<file path="config.mk">
export PLATFORM = asap7
export DESIGN_NAME = seq_multiplier
export DESIGN_NICKNAME = d
export VERILOG_FILES = /design/src/rtl/seq_multiplier.sv
export SDC_FILE = /design/constraint.sdc
export NUM_CORES = 1
export LEC_CHECK = 0
export BUFFER_PORTS_ARGS = -buffer_cell BUFx4_ASAP7_75t_R
export CAP_MARGIN = 20
export CORE_ASPECT_RATIO = 1.4
export CORE_UTILIZATION = 65
export CORNER = BC
export CTS_BUF_LIST = BUFx16f_ASAP7_75t_R
export CTS_CLUSTER_DIAMETER = 8
export DETAILED_ROUTE_END_ITERATION = 7
export PLACE_DENSITY = 0.9
export SLEW_MARGIN = 20
export SYNTH_ARGS = -nofsm -noshare
export SYNTH_HDL_FRONTEND = slang
export SYNTH_SLANG_ARGS = --single-unit
</file>
<file path="constraint.sdc">
# times in ps, capacitances in fF
create_clock -name clk -period 741 [get_ports clk]
set_input_delay 111.15 -clock clk [delete_from_list [all_inputs] [get_ports clk]]
set_output_delay 111.15 -clock clk [all_outputs]
set_load 0.5 [all_outputs]
</file>
<file path="src/rtl/seq_multiplier.sv">
// Sequential shift-add multiplier: retires BITS_PER_CYCLE multiplier bits per clock on
// operand magnitudes and applies the sign at the end; valid/ready on input and output.
module seq_multiplier #(
    parameter int WIDTH          = 32,
    parameter int BITS_PER_CYCLE = 1
) (
    input  logic               clk,
    input  logic               rst_n,
    input  logic               in_valid,
    output logic               in_ready,
    input  logic [WIDTH-1:0]   A,
    input  logic [WIDTH-1:0]   B,
    input  logic               is_signed,
    output logic               out_valid,
    input  logic               out_ready,
    output logic [2*WIDTH-1:0] product,
    output logic               busy
);
    // state | meaning
    // IDLE  | waiting for operands, in_ready high
    // BUSY  | N shift-add steps in progress
    // DONE  | product valid, held until out_ready
    localparam int N  = WIDTH / BITS_PER_CYCLE;
    localparam int CW = (N > 1) ? $clog2(N) : 1;

    typedef enum logic [1:0] {IDLE, BUSY, DONE} state_t;
    state_t state, state_nx;

    logic [2*WIDTH-1:0] mcand_sh, acc, acc_nx;
    logic [WIDTH-1:0]   mplier, mag_a, mag_b;
    logic [CW-1:0]      cnt;
    logic               neg, accept, last;

    // Negating the most negative value wraps to itself, which is the correct unsigned magnitude.
    assign mag_a  = (is_signed && A[WIDTH-1]) ? -A : A;
    assign mag_b  = (is_signed && B[WIDTH-1]) ? -B : B;
    assign accept = (state == IDLE) && in_valid;
    assign last   = (cnt == CW'(N - 1));

    always_comb begin
        acc_nx = acc;
        for (int i = 0; i < BITS_PER_CYCLE; i++) begin
            if (mplier[i]) begin
                acc_nx = acc_nx + (mcand_sh << i);
            end
        end
    end

    always_ff @(posedge clk) begin
        if (!rst_n) begin
            state <= IDLE;
        end else begin
            state <= state_nx;
        end
    end

    always_comb begin
        state_nx  = state;
        in_ready  = 1'b0;
        out_valid = 1'b0;
        busy      = 1'b1;
        case (state)
            IDLE: begin
                in_ready = 1'b1;
                busy     = 1'b0;
                if (in_valid) begin
                    state_nx = BUSY;
                end
            end
            BUSY: begin
                if (last) begin
                    state_nx = DONE;
                end
            end
            DONE: begin
                out_valid = 1'b1;
                if (out_ready) begin
                    state_nx = IDLE;
                end
            end
            default: begin
                state_nx = IDLE;
                busy     = 1'b0;
            end
        endcase
    end

    always_ff @(posedge clk) begin
        if (!rst_n) begin
            mcand_sh <= '0;
            mplier   <= '0;
            acc      <= '0;
            cnt      <= '0;
            neg      <= 1'b0;
            product  <= '0;
        end else if (accept) begin
            mcand_sh <= {{WIDTH{1'b0}}, mag_a};
            mplier   <= mag_b;
            acc      <= '0;
            cnt      <= '0;
            neg      <= is_signed && (A[WIDTH-1] ^ B[WIDTH-1]);
        end else if (state == BUSY) begin
            acc      <= acc_nx;
            mcand_sh <= mcand_sh << BITS_PER_CYCLE;
            mplier   <= mplier >> BITS_PER_CYCLE;
            cnt      <= cnt + CW'(1);
            if (last) begin
                product <= neg ? -acc_nx : acc_nx;
            end
        end
    end
endmodule

</file>
# After elaboration in Yosys (flattened, before gate mapping)
# Index checks and enable logic that the tools add are counted.
dict set report word_totals {
  reg_bits 232
  in_bits 69
  output_inout_bits 67
  wordCells 47
}
dict set report op_classes {
  n_addsub 5
  eq_ne 6
  muxes 15
  bitwise 3
  reduce_logical 10
}
# operator n
set op_table {}
lappend op_table {{32-bit two-way mux} 6}
lappend op_table {{64-bit two-way mux} 2}
lappend op_table {{64-bit adder} 1}
lappend op_table {{32-bit negator} 2}
lappend op_table {{64-bit negator} 1}
lappend op_table {{2-bit two-way mux} 3}
lappend op_table {{2-bit inequality test, second input constant} 3}
lappend op_table {{2-bit case mux with 3 select lines} 1}
lappend op_table {{3-bit AND reduction} 2}
lappend op_table {{5-bit by 1-bit adder with 5-bit output, second input constant} 1}
lappend op_table {{5-bit equality test, second input constant} 1}
lappend op_table {{1-bit logical AND} 4}
lappend op_table {{2-bit OR reduction} 2}
lappend op_table {{1-bit two-way mux} 3}
lappend op_table {{2-bit by 1-bit equality test with 1-bit output, second input constant} 1}
lappend op_table {{2-bit equality test, second input constant} 1}
lappend op_table {{2-bit zero test} 1}
lappend op_table {{1-bit NOT} 2}
lappend op_table {{2-bit nonzero test} 1}
lappend op_table {{1-bit bitwise XOR} 1}

# Longest topological paths before layout
# Gate-level depths: netlist of run 1.
dict set report depth {
  word_depth 4
  mapped_depth 18
  ltp_nobuf 15
}

# Worst setup path before layout of run 1
# OpenSTA, ideal clock, no wires.
dict set report synth_timing {
  path_type {in2reg}
  startpoint {in A[4]}
  endpoint {reg mcand_sh[30]}
  setup_ps 10.1
  arrival_time_ps 475.7
  required_time_ps 730.9
  slack_ps 255.2
  path_stages 13
  path_buffers 0
  cell_sequence {OR5x1 > OR5x1 > OR5x1 > OR3x1 > OR2x2 > OR4x1 > OR3x1 > OR4x1 > OR3x1 > OR2x2 > NAND2x1 > XNOR2x2 > OA211x2}
}
dict set report synth_via {
  elab_chain_len 3
}
# element line
set synth_lines {}
lappend synth_lines {{start: declaration} 11} ;# input logic [WIDTH-1:0] A,
lappend synth_lines {{32-bit negator} 35} ;# assign mag_a = (is_signed && A[WIDTH-1]) ? -A : A;
lappend synth_lines {{32-bit two-way mux} 35}
lappend synth_lines {{32-bit two-way mux} 96} ;# end else if (accept) begin
lappend synth_lines {{end signal: assignment} 97} ;# mcand_sh <= {{WIDTH{1'b0}}, mag_a};
lappend synth_lines {{end signal: assignment} 104} ;# mcand_sh <= mcand_sh << BITS_PER_CYCLE;
lappend synth_lines {{end: declaration} 29} ;# logic [2*WIDTH-1:0] mcand_sh, acc, acc_nx;
# Every way passes these cells.
# A chain may end at the register's enable or synchronous reset.

# Final worst setup path of run 1
dict set report layout_timing {
  startpoint {reg mcand_sh[1]}
  endpoint {reg product[61]}
}
dict set report layout_via {
  elab_chain_len 4
}
# element line
set layout_lines {}
lappend layout_lines {{64-bit adder (*)} 44} ;# acc_nx = acc_nx + (mcand_sh << i);
lappend layout_lines {{64-bit two-way mux (*)} 43} ;# if (mplier[i]) begin
lappend layout_lines {{64-bit negator} 108} ;# product <= neg ? -acc_nx : acc_nx;
lappend layout_lines {{64-bit two-way mux (*)} 108}
lappend layout_lines {{end signal: assignment} 108}
lappend layout_lines {{end: declaration} 16} ;# output logic [2*WIDTH-1:0] product,
# Every way passes the cells marked *; elsewhere a longest branch is shown, timed or not.

==> results.json, run 1 <==
{
  "worst_slack_ps": 243,
  "grt_setup_unrepaired": "false",
  "clock_path_buffers": 3,
  "final_cell_area_sq_um": 343,
  "place_hpwl_mm": 6.31,
  "fin_crit_ps": 498,
  "h-tree-depth": 1,
  "switchingPower_w": 0.000506,
  "fin_worst_skew_ps": 8.38,
  "switching_share_pct": 34.1,
  "via_count": 26502,
  "ys.flop_type": "DFFHQNx1",
  "mostFrequentLayoutCells": "NAND2x1, OA211x2, DFFHQNx1",
  "synth_seq_cells": 232,
  "worstMarginPinSlew_ps": 252,
  "synth_area_per_cell_sq_um": 0.118,
  "die_area_sq_um": 600,
  "globalplace.congestion": 0.658,
  "wl_mm": 8.21,
  "multi_input_area_sq_um": 235,
  "clk_pin_slew_ps": 14,
  "status": "finished clean",
  "cp-end-kind": "flop",
  "drtIter0Drc": 765,
  "synth_area_sq_um": 328,
  "avgViaCountPerCell": 8.95,
  "criticalPathCategory": "reg -> reg",
  "drc": 0,
  "cpPeakStageDelay_ps": 51,
  "critPathRequiredTime_ps": 784,
  "r2r_slack_ps": 243,
  "maxCapViolations": 0,
  "io-pin-count": 136,
  "final_common_cell": "NAND2x1",
  "initial_utilization_pct": 65.5,
  "start_kind": "flop",
  "clock_latency_ps": 62,
  "overflow": 0,
  "slew_violations": 0,
  "hp-class": "reg -> reg",
  "ir_drop_uv": 3010,
  "grt_max_degree": 112,
  "seqPwrFrac_pct": 37.6,
  "fin_nets": 2825,
  "crit_chain": "INVx1 -> FAx1 -> OAI21x1 -> AO221x1 -> AND4x2 -> AO211x2 -> AO21x1 -> OAI21x1 -> OA211x2 -> NOR3x2 -> AND4x1 -> AND4x1 -> AO31x2 -> XNOR2x2 -> OAI22x1",
  "path_max_fanout": 10,
  "yosysWarnings": 1,
  "cts_tree": "done",
  "grt.total_usage_pct": 16.0,
  "syn_nets": 2864,
  "p_per_area_mw_per_mm2": 4330,
  "ant_nets": 0,
  "whs_ps": 36.3,
  "seq_area_sq_um": 67.7,
  "coreArea_sq_um": 502,
  "port_buffers": 135,
  "n_antenna_cell": 0,
  "slew_headroom_pct": 21.3,
  "crit_family": "compound AO/OA/AOI/OAI gates",
  "post_cts_resized": 0,
  "cts_post_setup_buffers_inserted": 0,
  "p_clk_share_pct": 31.7,
  "grt_pass1_vias": 24490,
  "p_comb_share_pct": 30.7,
  "p_leak_nw": 244,
  "die-height_um": 28.6,
  "pre_cts_ws_ps": 217,
  "drive_above_1_share_pct": 40.2,
  "cts_made_buffers": 17,
  "root_buffer": "BUFx16f",
  "grt_pass1_wl_mm": 12.5,
  "max_freq_ghz": 2.01,
  "fillCellCount": 2463,
  "ys_types": 48,
  "placementRows": 98,
  "crit_buf_inv": 1,
  "total_power_w": 0.00149,
  "routedWlPerCell_um": 2.77,
  "synth_seq_area_share_pct": 20.6,
  "post_dp_cell_area_sq_um": 334,
  "async_flop_share_pct": 0,
  "die_w_um": 21.0,
  "crit_arrival_ps": 540,
  "final_hold_viol_count": 0,
  "intPower_w": 0.000978,
  "setup_viol": 0,
  "ctsHoldBuffers": 0,
  "cts.sinks": 232,
  "fin_crit_sh_pct": 67.1,
  "area_delta_synth_final_pct": 4.32,
  "syn_inst": 2794,
  "cp_slowest_cell": "DFFHQNx1",
  "tns_ps": 0,
  "firstDrtPassIters": 5
}
per-layer routing:
metal / vias up / wire length (um) / global-route usage (%)
M3: 2149 / 4410 / 36.0
M1: 9837 / - / -
M7: - / 8 / 0.129
M6: 2 / 0 / 0.0105
M5: 4 / 706 / 8.83
M4: 419 / 817 / 2.38
M2: 14091 / 2270 / 29.9
sequential cells by signal (all words and copies together) (netlist names):
signal	cells
state	2
acc	64
mplier	32
cnt	5
mcand_sh	64
product	64
neg	1
Yosys cell counts, types with 99 or more instances:
cell	n	area share, %
AND2x2	187	5.0
AO21x1	200	5.3
BUFx2	190	4.2
DFFHQNx1	232	21
INVx1	230	3.1
NAND2x1	259	6.9
NOR2x1	103	2.7
OA211x2	250	8.9
OA21x2	119	3.7
OR3x1	133	3.5
XNOR2x2	108	5.3
XOR2x2	99	4.8
power groups by stage:
| stage | logic [W] | clock network [W] | registers, W |
|---|---|---|---|
| after floorplan | 0.000429 | 0 | 0.000539 |
| after global placement | 0.000439 | 0 | 0.000572 |
| after detailed placement | 0.000446 | 0 | 0.000573 |
| after CTS | 0.000448 | 0.000469 | 0.000558 |
| after global routing | 0.000467 | 0.000485 | 0.000560 |
| final | 0.000455 | 0.000471 | 0.000558 |
path summary, 6_finish.rpt:
check               from     endpoint  cells after the start
min          product[57]  product[57]                      1
max          mcand_sh[1]  product[61]                     15
max reg2reg  mcand_sh[1]  product[61]                     15
min reg2reg  product[57]  product[57]                      1
kinds of logic (layout without fill, tap and decap cells):
| logic type | after synthesis | count (layout) | share of synthesized area [%] |
|---|---|---|---|
| AOI/OAI and AO/OA | 834 | 834 | 30.1 |
| adders and majority gates | 27 | 27 | 1.10 |
| DFF | 232 | 232 | 20.6 |
| xor gates and xnor gates | 212 | 212 | 10.4 |
| and+or+nand+nor | 1051 | 1051 | 29.9 |
| buffers and inverters | 438 | 409 | 7.88 |
metrics by stage:
step,utilization [%],cells
floorplan,-,2794
global placement,66.5,2932
detailed placement,66.5,2932
CTS,68.3,2961
global route,68.3,2961
finish,68.3,2961
cell type report:
type	count	share of cell area, %
repair buffers	150	4.44
multi-input cells	2124	68.6
well taps	196	1.67
clock buffers	18	1.69
clock inverters	11	0.911
inverters	230	2.94
flip-flops and latches	232	19.8
No activity file was read; power rests on OpenSTA's default activity.
==> run 2, diff against run 1 <==
--- a/config.mk
+++ b/config.mk
@@ -8,12 +8,12 @@
 export BUFFER_PORTS_ARGS = -buffer_cell BUFx4_ASAP7_75t_R
 export CAP_MARGIN = 20
 export CORE_ASPECT_RATIO = 1.4
-export CORE_UTILIZATION = 65
+export CORE_UTILIZATION = 63
 export CORNER = BC
 export CTS_BUF_LIST = BUFx16f_ASAP7_75t_R
 export CTS_CLUSTER_DIAMETER = 8
 export DETAILED_ROUTE_END_ITERATION = 7
-export PLACE_DENSITY = 0.9
+export PLACE_DENSITY = 0.88
 export SLEW_MARGIN = 20
 export SYNTH_ARGS = -nofsm -noshare
 export SYNTH_HDL_FRONTEND = slang
==> constraint.sdc (replaced) <==
# times in ps, capacitances in fF
create_clock -name clk -period 510 [get_ports clk]
set_input_delay 76.5 -clock clk [delete_from_list [all_inputs] [get_ports clk]]
set_output_delay 76.5 -clock clk [all_outputs]
set_load 0.5 [all_outputs]
==> run 2 against run 1 <==
Final cell count up 1.1%. Hold slack got worse by 0.55 ps. Sequential power is 44% higher. Register-to-register slack worse by 220 ps.
==> results.json, run 2 (synthesis results as in run 1) <==
{
  "n_antenna_cell": 0,
  "worstMarginPinSlew_ps": 246,
  "clock_path_buffers": 3,
  "fin_nets": 2854,
  "fin_worst_skew_ps": 7.25,
  "clock_latency_ps": 61,
  "post_cts_resized": 0,
  "setup_viol": 0,
  "wl_m3_mm": 4.51,
  "crit_arrival_ps": 537,
  "ir_drop_uv": 3630,
  "die_w_um": 21.3,
  "fin_crit_ps": 489,
  "slew_violations": 0,
  "top_regs": "acc (64), mcand_sh (64), product (64)",
  "io-pin-count": 136,
  "cts_post_setup_buffers_inserted": 0,
  "p_leak_nw": 248,
  "setup.worst_path.end": "product[61]",
  "r2r_slack_ps": 21,
  "overflow": 0,
  "placementRows": 99,
  "drc": 0,
  "initial_utilization_pct": 63.9,
  "critical_path.reg2reg.startpoint": "acc[1]",
  "cts_made_buffers": 19,
  "grt_max_degree": 72,
  "critPathRequiredTime_ps": 558,
  "area_delta_synth_final_pct": 5.18,
  "avgViaCountPerCell": 8.89,
  "routedWlPerCell_um": 2.84,
  "mostFrequentLayoutCells": "NAND2x1, OA211x2, DFFHQNx1",
  "firstDrtPassIters": 4,
  "h-tree-depth": 1,
  "wl_m4_um": 854,
  "rr_endpoint": "product[61]",
  "hp-class": "reg -> reg",
  "status": "finished clean",
  "drive_above_1_share_pct": 40.9,
  "die_area_sq_um": 618,
  "tns_ps": 0,
  "cp-startpoint": "acc[1]",
  "slew_headroom_pct": 23.2,
  "root_buffer": "BUFx16f",
  "ctsHoldBuffers": 0,
  "drtIter0Drc": 656,
  "criticalPathCategory": "reg -> reg",
  "p_per_area_mw_per_mm2": 6350,
  "grt_setup_unrepaired": "false",
  "path_max_fanout": 10,
  "via_count": 26627,
  "ff2ff_path_depth": 15,
  "grt_pass1_wl_mm": 12.7,
  "die-height_um": 29.0,
  "grt_pass1_vias": 24596,
  "globalplace.congestion": 0.658,
  "cts.sinks": 232,
  "coreArea_sq_um": 514,
  "placed_cells": 2961,
  "fillCellCount": 2464,
  "wl_mm": 8.50,
  "post_dp_cell_area_sq_um": 336,
  "final_cell_area_sq_um": 345,
  "place_hpwl_mm": 6.64,
  "cp-end-kind": "flop",
  "cts_tree": "done",
  "wl_m2_mm": 2.31,
  "ant_nets": 0,
  "final_hold_viol_count": 0,
  "maxCapViolations": 0,
  "grt.total_usage_pct": 16.0,
  "max_freq_ghz": 2.05,
  "final_common_cell": "NAND2x1",
  "fin_crit_sh_pct": 95.9,
  "clk_pin_slew_ps": 14,
  "final_cells": 2995,
  "start_kind": "flop",
  "port_buffers": 135
}
run 2: cell types whose count changed in the layout (fill, tap and decap cells not counted), moves of 2 or more:
cell,change
BUFx3,+23
BUFx6f,+4
CKINVDCx14,-2
INVx2,+2
INVx3,+2
run 2: where the power goes:
| part | internal [W] | switching [W] | leakage, nW | total, W |
|---|---|---|---|---|
| clock | 0.000370 | 0.000340 | 7.82 | 0.000710 |
| combinational | 0.000337 | 0.000340 | 202 | 0.000677 |
| sequential | 0.000738 | 0.0000671 | 38.0 | 0.000805 |
run 2: how the worst min path moves through the flow:
stage                            from          end  slack, ps  depth (start not counted)
after global placement    product[61]  product[61]         36                          1
final                     product[57]  product[57]         36                          1
after CTS                 product[57]  product[57]         36                          1
after floorplan           product[61]  product[61]         34                          1
after detailed placement  product[57]  product[57]         36                          1
after global routing      product[57]  product[57]         37                          1
run 2: area by class of cell:
type,count,area (sq um),area share [%]
multi-input combinational,2124,235,68.0
sequential,232,67.7,19.6
timing repair buffer,177,17.8,5.15
inverter,230,10.1,2.92
clock buffer,19,6.09,1.76
tap,198,5.77,1.67
clock inverter,15,2.96,0.857
run 2: metal layers:
metal | global-route usage, % | vias to the layer above
M1 | - | 9898
M2 | 28.7 | 14292
M3 | 36.6 | 2016
M4 | 2.63 | 419
M5 | 9.83 | 2
M6 | 0 | 0
M7 | 0 | -
run 2: through the flow:
step | hold slack, ps | util, % | setup slack [ps] | total power (W)
2_1_floorplan | 34.4 | - | 58.9 | 0.00141
3_3_place_gp | 35.5 | 65.5 | 24.2 | 0.00148
3_5_place_dp | 35.5 | 65.5 | 20.4 | 0.00149
4_1_cts | 35.7 | 67.2 | 28.5 | 0.00218
5_1_grt | 36.6 | 67.2 | 11.2 | 0.00223
6_report | 35.8 | 67.2 | 21.1 | 0.00219
run 2: critical path: stages (launching register included):
cell,delay (ps)
DFFHQNx1,49
INVx1,23
FAx1,28
OAI21x1,17
AO221x1,35
AND4x2,37
AO211x2,37
AO21x1,38
OAI21x1,13
OA211x2,35
NOR3x2,15
AND4x1,46
AND4x1,42
AO31x2,21
XNOR2x2,26
OAI22x1,10
==> run 3, diff against run 2 <==
--- a/config.mk
+++ b/config.mk
@@ -8,12 +8,12 @@
 export BUFFER_PORTS_ARGS = -buffer_cell BUFx4_ASAP7_75t_R
 export CAP_MARGIN = 20
 export CORE_ASPECT_RATIO = 1.4
-export CORE_UTILIZATION = 63
+export CORE_UTILIZATION = 25
 export CORNER = BC
 export CTS_BUF_LIST = BUFx16f_ASAP7_75t_R
 export CTS_CLUSTER_DIAMETER = 8
 export DETAILED_ROUTE_END_ITERATION = 7
-export PLACE_DENSITY = 0.88
+export PLACE_DENSITY = 0.46
 export SLEW_MARGIN = 20
 export SYNTH_ARGS = -nofsm -noshare
 export SYNTH_HDL_FRONTEND = slang
==> run 3 against run 2 <==
Via count fell by 0.65%. Die area rose by 140%. Cell area rose by 4.4%. Critical path type unchanged. Largest cell class unchanged.
==> results.json, run 3 (synthesis results as in run 1) <==
{
  "fillCellCount": 6126,
  "via_count": 26453,
  "ctsHoldBuffers": 0,
  "criticalPathCategory": "reg -> reg",
  "clock_path_buffers": 3,
  "grt_pass1_wl_mm": 15.1,
  "overflow": 0,
  "cp_slowest_cell": "DFFHQNx1",
  "final_hold_viol_count": 0,
  "switching_share_pct": 34.3,
  "cts_tree": "done",
  "start_kind": "flop",
  "grt_pass1_vias": 23099,
  "drc": 0,
  "setup_viol": 0,
  "gr-usage-m3_pct": 19.3,
  "top_regs": "acc (64), mcand_sh (64), product (64)",
  "grt.total_usage_pct": 8.49,
  "crit_arrival_ps": 540,
  "seqPwrFrac_pct": 31.5,
  "p_comb_share_pct": 27.7,
  "coreArea_sq_mm": 0.00130,
  "cts.sinks": 232,
  "routedWlPerCell_um": 3.32,
  "die_w_um": 32.6,
  "crit_chain": "XOR2x1 -> AO221x2 -> AND4x2 -> AO211x2 -> AO21x1 -> OAI21x1 -> OA211x2 -> NOR3x2 -> AND4x1 -> AND5x2 -> AND4x2 -> OA211x2 -> AO221x1",
  "slew_violations": 0,
  "root_buffer": "BUFx16f",
  "grt_setup_unrepaired": "false",
  "switchingPower_w": 0.000873,
  "p_leak_nw": 256,
  "final_cell_area_sq_um": 360,
  "globalplace.congestion": 0.622,
  "fin_nets": 2889,
  "critPathRequiredTime_ps": 568,
  "r2r_slack_ps": 28,
  "status": "finished clean",
  "ir_drop_uv": 3870,
  "final_common_cell": "NAND2x1",
  "clk_pin_slew_ps": 12,
  "area_delta_synth_final_pct": 9.77,
  "tns_ps": 0,
  "final_util_pct": 27.6,
  "hp-class": "reg -> reg",
  "drive_above_1_share_pct": 41.9,
  "initial_utilization_pct": 25.2,
  "n_antenna_cell": 0,
  "cp-end-kind": "flop",
  "rr_endpoint": "product[56]",
  "post_dp_cell_area_sq_um": 344,
  "intPower_w": 0.00168,
  "mostFrequentLayoutCells": "NAND2x1, OA211x2, DFFHQNx1",
  "top_usage_layer": "M3",
  "pre_cts_ws_ps": 25.8,
  "wl_mm": 10.7,
  "slew_headroom_pct": 31.3,
  "port_buffers": 135,
  "h-tree-depth": 1,
  "maxCapViolations": 0,
  "grtUsagem2_pct": 18.4,
  "place_hpwl_mm": 8.43,
  "die-height_um": 44.9,
  "ant_nets": 0,
  "worstMarginPinSlew_ps": 220,
  "whs_ps": 37.1,
  "avgViaCountPerCell": 8.17,
  "cp-startpoint": "mcand_sh[5]",
  "post_cts_resized": 0,
  "cpPeakStageDelay_ps": 67,
  "io-pin-count": 136,
  "fin_crit_sh_pct": 94.5,
  "max_freq_ghz": 2.07,
  "ff2ff_path_depth": 13,
  "fin_crit_ps": 482,
  "use_m4_pct": 1.40,
  "path_max_fanout": 10,
  "setup.worst_path.end": "product[56]",
  "cts_post_setup_buffers_inserted": 0,
  "p_per_area_mw_per_mm2": 7070,
  "firstDrtPassIters": 6,
  "fin_worst_skew_ps": 10.9,
  "drtIter0Drc": 568,
  "placementRows": 158,
  "p_clk_share_pct": 40.9,
  "die_area_sq_mm": 0.00146,
  "clock_latency_ps": 71,
  "cts_made_buffers": 30,
  "worst_slack_ps": 27.9,
  "critical_path.reg2reg.startpoint": "mcand_sh[5]",
  "grt_max_degree": 121
}
## run 3: cell types whose count changed in the layout (fill, tap and decap cells not counted), moves of 2 or more
cell          previous run  this run
BUFx3                   36        57
BUFx16f                 19        32
CKINVDCx10               0         3
CKINVDCx8                0         3
CKINVDCx5p33             1         3
INVx5                    2         4
INVx6                    1         3
## run 3: through the flow
stage                     power (W)  std cells
after floorplan             0.00141       2794
after global placement      0.00152       3181
after detailed placement    0.00152       3181
after CTS                   0.00256       3237
after global routing        0.00262       3239
final                       0.00255       3239
## run 3: power groups by stage
stage / Combinational (W) / Sequential [W] / Clock (W)
6_report: 0.000705 / 0.000802 / 0.00104
5_1_grt: 0.000731 / 0.000804 / 0.00108
4_1_cts: 0.000702 / 0.000802 / 0.00105
3_5_place_dp: 0.000700 / 0.000821 / 0
3_3_place_gp: 0.000701 / 0.000821 / 0
2_1_floorplan: 0.000623 / 0.000783 / 0
## run 3: worst min path at each step
stage / startpoint / to / depth (start not counted) / slack, ps
floorplan: product[61] / product[61] / 1 / 34
global placement: product[61] / product[61] / 1 / 37
detailed placement: product[61] / product[61] / 1 / 37
CTS: out_ready / state[1] / 3 / 24
global route: out_ready / state[1] / 3 / 30
finish: product[61] / product[61] / 1 / 37
## run 3: metal layers
| layer | wire length (um) | vias up | part of all wire [%] |
|---|---|---|---|
| M4 | 610 | 130 | 5.7 |
| M3 | 5720 | 1085 | 53 |
| M2 | 4170 | 15259 | 39 |
| M6 | 0 | 0 | 0 |
| M1 | - | 9979 | - |
| M5 | 246 | 0 | 2.3 |
| M7 | 0 | - | 0 |
## run 3: critical path: cells and delay by family, from the launching register on
family                    cells  cell delay, ps
DFF                           1              67
and+or+nand+nor               5             163
xor gates and xnor gates      1              33
AOI/OAI and AO/OA             7             196
## run 3: layout make-up
class | instances | area (sq um) | share of cell area, %
clock buffer | 30 | 9.62 | 2.67
clock inverter | 26 | 6.05 | 1.68
tap | 396 | 11.5 | 3.20
inverter | 230 | 10.1 | 2.79
timing repair buffer | 201 | 20.4 | 5.67
sequential | 232 | 67.7 | 18.8
multi-input combinational | 2124 | 235 | 65.2
